==> src/rtl/pipe_stall_ctrl.sv <==
// rtl/pipe_stall_ctrl.sv - pipeline stall/flush sequencer with mult/div occupancy FSM
// Optional stall performance counter enabled by defining HAZARD_PERF_EN.
module pipe_stall_ctrl #(
    parameter int MUL_LAT = 4,
    parameter int DIV_LAT = 32,
    parameter int CNT_W   = 6,
    parameter int PERF_W  = 32
) (
    input  logic              i_clk,
    input  logic              i_reset,
    input  logic              i_loaduse_req,
    input  logic              i_branch_req,
    input  logic              i_branch_taken,
    input  logic              i_ex_mult,
    input  logic              i_ex_div,
    input  logic              i_md_abort,
    output logic              o_pc_wr,
    output logic              o_ifid_wr,
    output logic              o_ifid_flush,
    output logic              o_idex_wr,
    output logic              o_idex_flush,
    output logic              o_exmem_flush,
    output logic              o_md_busy,
    output logic              o_md_done,
    output logic [PERF_W-1:0] o_stall_cycles
);

    typedef enum logic [1:0] {
        S_IDLE = 2'd0,
        S_BUSY = 2'd1,
        S_DONE = 2'd2
    } state_t;

    localparam logic [CNT_W-1:0] MUL_INIT = CNT_W'(MUL_LAT - 2);
    localparam logic [CNT_W-1:0] DIV_INIT = CNT_W'(DIV_LAT - 2);

    state_t           r_state;
    logic [CNT_W-1:0] r_cnt;
    logic             w_md_req;
    logic             w_md_stall;
    logic [CNT_W-1:0] w_init;

    assign w_md_req   = i_ex_mult | i_ex_div;
    assign w_init     = i_ex_div ? DIV_INIT : MUL_INIT;
    assign w_md_stall = !i_md_abort &&
                        (((r_state == S_IDLE) && w_md_req) || (r_state == S_BUSY));

    // r_cnt holds the BUSY cycles still to run, counting the current one,
    // so a latency of LAT spends LAT-2 cycles in BUSY and one in DONE.
    always_ff @(posedge i_clk or posedge i_reset) begin
        if (i_reset) begin
            r_state <= S_IDLE;
            r_cnt   <= '0;
        end else if (i_md_abort) begin
            r_state <= S_IDLE;
            r_cnt   <= '0;
        end else begin
            case (r_state)
                S_IDLE: begin
                    if (w_md_req) begin
                        r_cnt   <= w_init;
                        r_state <= (w_init == '0) ? S_DONE : S_BUSY;
                    end
                end
                S_BUSY: begin
                    r_cnt <= r_cnt - CNT_W'(1);
                    if (r_cnt <= CNT_W'(1)) begin
                        r_state <= S_DONE;
                    end
                end
                S_DONE: begin
                    r_state <= S_IDLE;
                end
                default: begin
                    r_state <= S_IDLE;
                    r_cnt   <= '0;
                end
            endcase
        end
    end

    always_comb begin
        o_pc_wr       = 1'b1;
        o_ifid_wr     = 1'b1;
        o_ifid_flush  = 1'b0;
        o_idex_wr     = 1'b1;
        o_idex_flush  = 1'b0;
        o_exmem_flush = 1'b0;
        o_md_busy     = 1'b0;
        o_md_done     = 1'b0;
        if (i_reset) begin
            o_pc_wr   = 1'b0;
            o_ifid_wr = 1'b0;
            o_idex_wr = 1'b0;
        end else begin
            o_md_busy = !i_md_abort && (r_state == S_BUSY);
            o_md_done = !i_md_abort && (r_state == S_DONE);
            if (w_md_stall) begin
                o_pc_wr       = 1'b0;
                o_ifid_wr     = 1'b0;
                o_idex_wr     = 1'b0;
                o_exmem_flush = 1'b1;
            end else if (i_loaduse_req || i_branch_req) begin
                // Branch outcome is not trusted while ID is held.
                o_pc_wr      = 1'b0;
                o_ifid_wr    = 1'b0;
                o_idex_flush = 1'b1;
            end else if (i_branch_taken) begin
                o_ifid_flush = 1'b1;
            end
        end
    end

`ifdef HAZARD_PERF_EN
    logic [PERF_W-1:0] r_stall_cycles;

    always_ff @(posedge i_clk or posedge i_reset) begin
        if (i_reset) begin
            r_stall_cycles <= '0;
        end else if (!o_pc_wr && (r_stall_cycles != {PERF_W{1'b1}})) begin
            r_stall_cycles <= r_stall_cycles + PERF_W'(1);
        end
    end

    assign o_stall_cycles = r_stall_cycles;
`else
    assign o_stall_cycles = '0;
`endif

endmodule

==> config.mk <==
export PLATFORM = asap7
export DESIGN_NAME = pipe_stall_ctrl
export DESIGN_NICKNAME = d
export VERILOG_FILES = /design/src/rtl/pipe_stall_ctrl.sv
export SDC_FILE = /design/constraint.sdc
export NUM_CORES = 1
export LEC_CHECK = 0
export ABC_AREA = 1
export BUFFER_PORTS_ARGS = -buffer_cell BUFx2_ASAP7_75t_R
export CAP_MARGIN = 20
export CORE_MARGIN = 2
export CORE_UTILIZATION = 49
export CORNER = BC
export CTS_BUF_LIST = BUFx16f_ASAP7_75t_R
export DETAILED_ROUTE_END_ITERATION = 10
export GPL_ROUTABILITY_DRIVEN = 0
export HOLD_SLACK_MARGIN = 2.0
export PLACE_DENSITY = 0.85
export SLEW_MARGIN = 20
export SYNTH_ARGS = -nofsm -noshare
export SYNTH_HDL_FRONTEND = slang
export SYNTH_SLANG_ARGS = --single-unit
==> constraint.sdc <==
# times in ps, capacitances in fF
create_clock -name i_clk -period 307 [get_ports i_clk]
set_input_delay 61.4 -clock i_clk [delete_from_list [all_inputs] [get_ports i_clk]]
set_output_delay 61.4 -clock i_clk [all_outputs]
set_load 1 [all_outputs]
==> metrics, run 1 <==
routed wirelength normalized by instance count=1.55 µm; number of buffers inserted during clock tree synthesis=3; Placement Cell Area=between 10 and 15 µm²; Max FO, Critical Path=4; number of resized instances in the post-cts repair step=0; unrepaired setup endpoints after global routing=no; final hold viol count=0; hold slack=49.8 ps; Total Nets Final=135; IR Drop Worst-Case VDD=8.57 mV; number of antenna-violating nets in the routed design=0; global-route wire length before repair=384 µm; DRC violation count after routing=0; clock insertion delay at the later pin of the skew report=26 ps; overall routed net length=approximately 250 µm; most used flip-flop cell after synthesis=DFFASRHQNx1_ASAP7_75t_R; outcome=finished clean; 1st-pass router iterations=2; endpoint arrival time on the critical path=approximately 180 ps; overall die height=between 8 and 9 µm; share of final-layout standard cells stronger than drive strength 1=26.4%; Hold WC Path Type=primary input to flop; Max-Cap Viols=0; floorplan core area=21.8 µm²; required time of the critical path=246 ps; overall routing resource usage=under 10%; crit path launch type=flop; part of the cycle the worst path needs=77.7%; setup slack at placement=about 73 ps; number of buffers inserted to repair setup after CTS=0; number of global-route vias before repair=about 760; hold_buf cts=0; post-synthesis to final-layout area growth=17.5%; via density per instance=roughly 4.6; number of distinct library cells after synthesis=22; count of inserted antenna diode cells=0; pin count of the biggest net entering global routing=12; clock period minus worst slack=239 ps; sinks on the clock net=8; peak clock frequency supported by timing=between 4000 and 5000 MHz; die area=78.1 µm²; Fin Setup TNS=0 ps; vias post-DR=730; count of filler cells inserted in the layout=between 100 and 150; overall power consumption=roughly 0.32 mW; Leakage Power=6.41 nW; buffers added on ports=15; number of primary I/O pins=48; worst path setup slack after routing=approximately 68 ps; half-perimeter wire length of the detailed placement result=around 230 µm; global route overflow=0; power per standard cell area=around 24000 mW/mm²; Post-Synthesis Cells=~100; post-synthesis cell area=11.5 µm²; Max Clock Skew=0.644 ps; Die Width=8.84 µm; flop and latch count out of synthesis=8; clock tree from TritonCTS=done; Syn. warnings=1; Core Rows=17; Max H-tree Level=1; starting utilization of the core area=52.6%; sequential cell area fraction in the yosys report=between 20% and 30%; final standard cell area without fillers=13.5 µm²; clk root buf=BUFx16f_ASAP7_75t_R; start-to-end type of the worst setup path=flop to primary output; Bufs on Longest Clock Path=2; clock-pin transition on the worst setup and hold timing paths=6 ps; Avg Cell Area, Syn=around 0.11 µm²; Final Max Slew Viols=0; type of destination of the critical path=primary output; Worst Tran Pin Value=around 62 ps; total setup violations reported at the end of the flow=0; post-synthesis async set-or-reset flop share=100%; Slew headroom=80.6%; First DRT Iteration DRCs=14
final cells by class:
cell class / count / area (µm²) / share of cell area [%]
repair buffers: 15 / 1.09 / 8.11
tie cells: 40 / 1.75 / 13.0
well taps: 34 / 0.991 / 7.35
multi-input cells: 47 / 5.09 / 37.7
inverters: 12 / 0.569 / 4.22
flip-flops and latches: 8 / 3.03 / 22.5
clock buffers: 3 / 0.962 / 7.14
kinds of logic after synthesis:
logic type | Yosys count | synth area share (%)
other | 2 | 0.762
XOR/XNOR | 3 | 4.19
AO/OA/AOI/OAI | 16 | 15.4
buffers and inverters | 47 | 28.5
flip-flops | 8 | 26.4
AND/OR/NAND/NOR | 28 | 24.8
metrics by stage:
stage	utilization, %	instances
floorplan	-	142
global placement	57.4	156
detailed placement	57.4	156
CTS	61.8	159
global route	61.8	159
finish	61.8	159
layer usage:
layer / routed length (µm) / share of wire [%] / vias to the layer above / GRT usage [%]
M7: 0 / 0 / - / 0
M6: 0 / 0 / 0 / 0
M5: 24 / 9.7 / 0 / 2.28
M4: 41 / 17 / 30 / 3.78
M3: 108 / 44 / 62 / 7.16
M2: 72 / 29 / 347 / 6.28
M1: - / - / 291 / -
layout by cell type (no fill, tap or decap):
cell type / instances
NOR3x1_ASAP7_75t_R: 2
TIEHIx1_ASAP7_75t_R: 8
DFFASRHQNx1_ASAP7_75t_R: 8
AND3x4_ASAP7_75t_R: 1
OR4x1_ASAP7_75t_R: 1
NOR2x2_ASAP7_75t_R: 2
NAND2x1_ASAP7_75t_R: 9
OAI21x1_ASAP7_75t_R: 7
AO22x1_ASAP7_75t_R: 1
BUFx2_ASAP7_75t_R: 15
NOR2x1_ASAP7_75t_R: 4
AOI21x1_ASAP7_75t_R: 3
OA21x2_ASAP7_75t_R: 2
TIELOx1_ASAP7_75t_R: 32
AND3x1_ASAP7_75t_R: 4
AND2x2_ASAP7_75t_R: 5
INVx1_ASAP7_75t_R: 10
BUFx16f_ASAP7_75t_R: 3
AO21x1_ASAP7_75t_R: 3
INVx2_ASAP7_75t_R: 1
XOR2x2_ASAP7_75t_R: 3
INVx3_ASAP7_75t_R: 1
state kept, by name, summed over array words and instances, names as in the netlist:
| register | flops |
|---|---|
| r_state | 2 |
| r_cnt | 6 |
Yosys cell counts (all sizes together), types with 2 or more instances:
library cell / number / area share, %
AND2: 5 / 3.8
NAND2: 9 / 6.9
NOR3: 2 / 2.8
OA21: 2 / 1.8
AO21: 3 / 2.3
BUF: 35 / 24
AOI21: 3 / 3.0
INV: 12 / 5.0
AND3: 5 / 4.8
XOR2: 3 / 4.2
DFFASRHQN: 8 / 26
OAI21: 7 / 7.1
NOR2: 6 / 5.6
worst paths after layout:
path	slack [ps]	endpoint	from	cells past startpoint
hold reg to reg	53	r_cnt[0]	r_cnt[0]	1
setup reg to reg	147	r_cnt[4]	r_state[0]	5
hold / removal	50	r_cnt[3]	i_md_abort	2
max in group asynchronous	241	r_cnt[1]	i_reset	2
min in group asynchronous	51	r_state[1]	i_reset	2
setup / recovery	68	o_ifid_flush	r_state[1]	7
report_power, final:
part | switching [mW] | leakage, nW | internal, mW
clock | 0.0214 | 0.978 | 0.0887
sequential | 0.0143 | 0.871 | 0.0554
combinational | 0.0806 | 4.56 | 0.0611
total | 0.116 | 6.41 | 0.205
worst max-delay path, cell delays in order (launching register included):
cell and delay (ps):
DFFASRHQNx1_ASAP7_75t_R 44, INVx1_ASAP7_75t_R 17, NOR2x1_ASAP7_75t_R 14, INVx1_ASAP7_75t_R 16
NOR2x2_ASAP7_75t_R 14, NOR2x2_ASAP7_75t_R 11, AND3x4_ASAP7_75t_R 19, BUFx2_ASAP7_75t_R 14
No activity file was read; power rests on OpenSTA's default activity.
==> run 2: changes to the inputs <==
--- a/config.mk
+++ b/config.mk
@@ -5,17 +5,17 @@
 export SDC_FILE = /design/constraint.sdc
 export NUM_CORES = 1
 export LEC_CHECK = 0
-export ABC_AREA = 1
+export ABC_AREA = 0
 export BUFFER_PORTS_ARGS = -buffer_cell BUFx2_ASAP7_75t_R
 export CAP_MARGIN = 20
 export CORE_MARGIN = 2
-export CORE_UTILIZATION = 49
+export CORE_UTILIZATION = 45
 export CORNER = BC
 export CTS_BUF_LIST = BUFx16f_ASAP7_75t_R
 export DETAILED_ROUTE_END_ITERATION = 10
 export GPL_ROUTABILITY_DRIVEN = 0
 export HOLD_SLACK_MARGIN = 2.0
-export PLACE_DENSITY = 0.85
+export PLACE_DENSITY = 0.81
 export SLEW_MARGIN = 20
 export SYNTH_ARGS = -nofsm -noshare
 export SYNTH_HDL_FRONTEND = slang
==> constraint.sdc (replaced) <==
# times in ps, capacitances in fF
create_clock -name i_clk -period 220 [get_ports i_clk]
set_input_delay 44 -clock i_clk [delete_from_list [all_inputs] [get_ports i_clk]]
set_output_delay 44 -clock i_clk [all_outputs]
set_load 1 [all_outputs]
==> run 2 against run 1 <==
Sequential cell count did not move. Die area down 0.29%. Non-clock buffer count is 3 higher. Worst hold slack got worse by 18 ps. Combinational power fell by 43%. First-iteration DRC count fell by 43%. Synthesized area down 8.6%. Total power decreased by 6.7%.
==> metrics, run 2 <==
endpoint arrival time on the critical path=165 ps (-13 ps); Die Width=8.83 µm (-0.15%); buffers added on ports=15 (unchanged); die area=77.9 µm² (-0.29%); overall routing resource usage=3.97% (+0.051 points); post-synthesis to final-layout area growth=22.4%; hold slack=32.0 ps (-17.8 ps); Area contributors post-synth=DFFASRHQNx1_ASAP7_75t_R 29%, BUFx2_ASAP7_75t_R 24%, OA21x2_ASAP7_75t_R 6.8%, NAND2x1_ASAP7_75t_R 5.8%, AND2x2_ASAP7_75t_R 3.3%; crit path launch type=flop; DRC violation count after routing=0 (unchanged); outcome=finished clean; post-synthesis async set-or-reset flop share=100% (unchanged); part of the cycle the worst path needs=between 90% and 100%; Avg Cell Area, Syn=0.107 µm² (-3.0%); total setup violations reported at the end of the flow=0 (unchanged); pin count of the biggest net entering global routing=11 (-1); Max-Cap Viols=0 (unchanged); leading cell type in the layout, fill and taps excluded=TIELOx1_ASAP7_75t_R; most used flip-flop cell after synthesis=DFFASRHQNx1_ASAP7_75t_R; number of antenna-violating nets in the routed design=0 (unchanged); final hold viol count=0 (unchanged); Slew headroom=81.1% (+0.52 points); placed insts=153 (-1.9%); post-synthesis cell area=10.5 µm² (-8.6%); cell with the largest stage delay on the worst path=DFFASRHQNx1_ASAP7_75t_R; Bufs on Longest Clock Path=2 (unchanged); number of distinct library cells after synthesis=23 (+4.5%); count of inserted antenna diode cells=0 (unchanged); internal reg-to-reg setup slack=62 ps (-84 ps); Final Max Slew Viols=0 (unchanged); First DRT Iteration DRCs=8 (-6); sequential cell area fraction in the yosys report=28.9% (+2.5 points); start-to-end type of the worst setup path=flop to primary output; Max H-tree Level=1 (unchanged); clock period minus worst slack=209 ps; overall power consumption=0.300 mW (-6.7%); most frequent cells after synthesis=34 x BUFx2_ASAP7_75t_R, 8 x DFFASRHQNx1_ASAP7_75t_R, 8 x INVx1_ASAP7_75t_R; crit-path cells=INVx2, OR3x1, AOI21x1, AND3x2, BUFx2; crit-path max cell delay=43 ps (about the same); via density per instance=4.90 (+6.7%); power per standard cell area=23400 mW/mm² (-1.9%); number of buffers inserted to repair setup after CTS=0 (unchanged); routed wirelength normalized by instance count=1.65 µm (+6.0%); 1st-pass router iterations=2 (unchanged); Biggest register=r_cnt; clock insertion delay at the later pin of the skew report=27 ps (about the same); clock tree from TritonCTS=done; Max FO, Critical Path=6 (+2); global-route wire length before repair=379 µm (-1.3%); sinks on the clock net=8 (unchanged); Max Clock Skew=0.701 ps (+0.0576 ps); Fin Setup TNS=0 ps (unchanged); largest registers=r_cnt x6, r_state x2; leading area contributor after synthesis=DFFASRHQNx1_ASAP7_75t_R; Core Rows=17 (unchanged); Post-Synthesis Cells=98 (-5.8%); number of buffers inserted during clock tree synthesis=3 (unchanged); share of final-layout standard cells stronger than drive strength 1=31.1% (+4.7 points); starting utilization of the core area=48.1% (-4.5 points); Syn. warnings=1 (unchanged); clock-pin transition on the worst setup and hold timing paths=6 ps (about the same); floorplan core area=21.8 µm² (unchanged); IR Drop Worst-Case VDD=6.81 mV (-21%); Leakage Power=6.22 nW (-2.9%); hold_buf cts=0 (unchanged); required time of the critical path=176 ps (-70 ps); Total Nets Final=132 (-2.2%); type of destination of the critical path=primary output; Final Instance Count excl. Fillers=156 (-1.9%); number of primary I/O pins=48 (unchanged); clk root buf=BUFx16f_ASAP7_75t_R; overall routed net length=257 µm (+4.0%); overall die height=8.83 µm (-0.15%); vias post-DR=764 (+4.7%); number of global-route vias before repair=762 (+0.13%); peak clock frequency supported by timing=4790 MHz; number of flip-flops in the largest register=6 (unchanged); Worst Tran Pin Value=60.4 ps (-1.67 ps); flop and latch count out of synthesis=8 (unchanged); Hold WC Path Type=primary input to async pin; share of the synthesized area in the top cell type=28.9% (+2.5 points); core occupancy in the finished layout=58.8% (-3.0 points); unrepaired setup endpoints after global routing=no; top library cells by usage in the layout, fill and taps aside=32 x TIELOx1_ASAP7_75t_R, 15 x BUFx2_ASAP7_75t_R, 8 x INVx1_ASAP7_75t_R, 8 x DFFASRHQNx1_ASAP7_75t_R, 8 x TIEHIx1_ASAP7_75t_R; half-perimeter wire length of the detailed placement result=223 µm (-1.5%); number of resized instances in the post-cts repair step=0 (unchanged); most frequent cell after synthesis=BUFx2_ASAP7_75t_R; global route overflow=0 (unchanged)
==> run 2: per-stage QoR <==
stage / instance area [µm²] / setup WS (ps)
final: 12.8 / 11.3
after global routing: 12.8 / 7.44
after CTS: 12.8 / 10.8
after detailed placement: 11.9 / 25.3
after global placement: 11.9 / 27.8
after floorplan: 12.1 / 20.0
==> run 2: final timing paths <==
kind,start,endpoint,depth (start not counted)
worst max-delay path,r_state[0],o_ifid_flush,5
worst min-delay path,i_reset,r_cnt[1],2
worst max register to register,r_state[0],r_cnt[2],5
worst min register to register,r_cnt[4],r_cnt[4],1
max in group asynchronous,i_reset,r_cnt[2],2
min in group i_clk,r_cnt[4],r_cnt[4],1
==> run 2: cell families after synthesis <==
family	share of synthesized area, %
other cells	0.834
buf+inv	28.9
simple gates	22.5
flops	28.9
compound gates	18.8
==> run 2: final cells by class <==
type | instances | area, µm²
tie | 40 | 1.75
fill | 121 | 8.98
clock buffer | 3 | 0.962
multi-input combinational | 44 | 4.33
tap | 34 | 0.991
inverter | 9 | 0.408
timing repair buffer | 18 | 1.36
sequential | 8 | 3.03
==> run 2: report_power, final <==
group,internal [mW],switching (mW)
Clock,0.124,0.0304
Combinational,0.0382,0.0424
Sequential,0.0526,0.0128
Total,0.215,0.0855
==> run 2: layer usage <==
| metal | vias to the layer above | global-route usage (%) | wire length (µm) |
|---|---|---|---|
| M4 | 42 | 3.25 | 32 |
| M7 | - | 0 | 0 |
| M2 | 366 | 6.10 | 70 |
| M3 | 61 | 7.71 | 121 |
| M1 | 295 | - | - |
| M6 | 0 | 0 | 0 |
| M5 | 0 | 2.60 | 33 |
==> run 2: worst max-delay path, delay by kind of cell (launching register included) <==
family	cells	cell delay, ps
simple gates	2	49
flops	1	43
buf+inv	2	29
compound gates	1	15
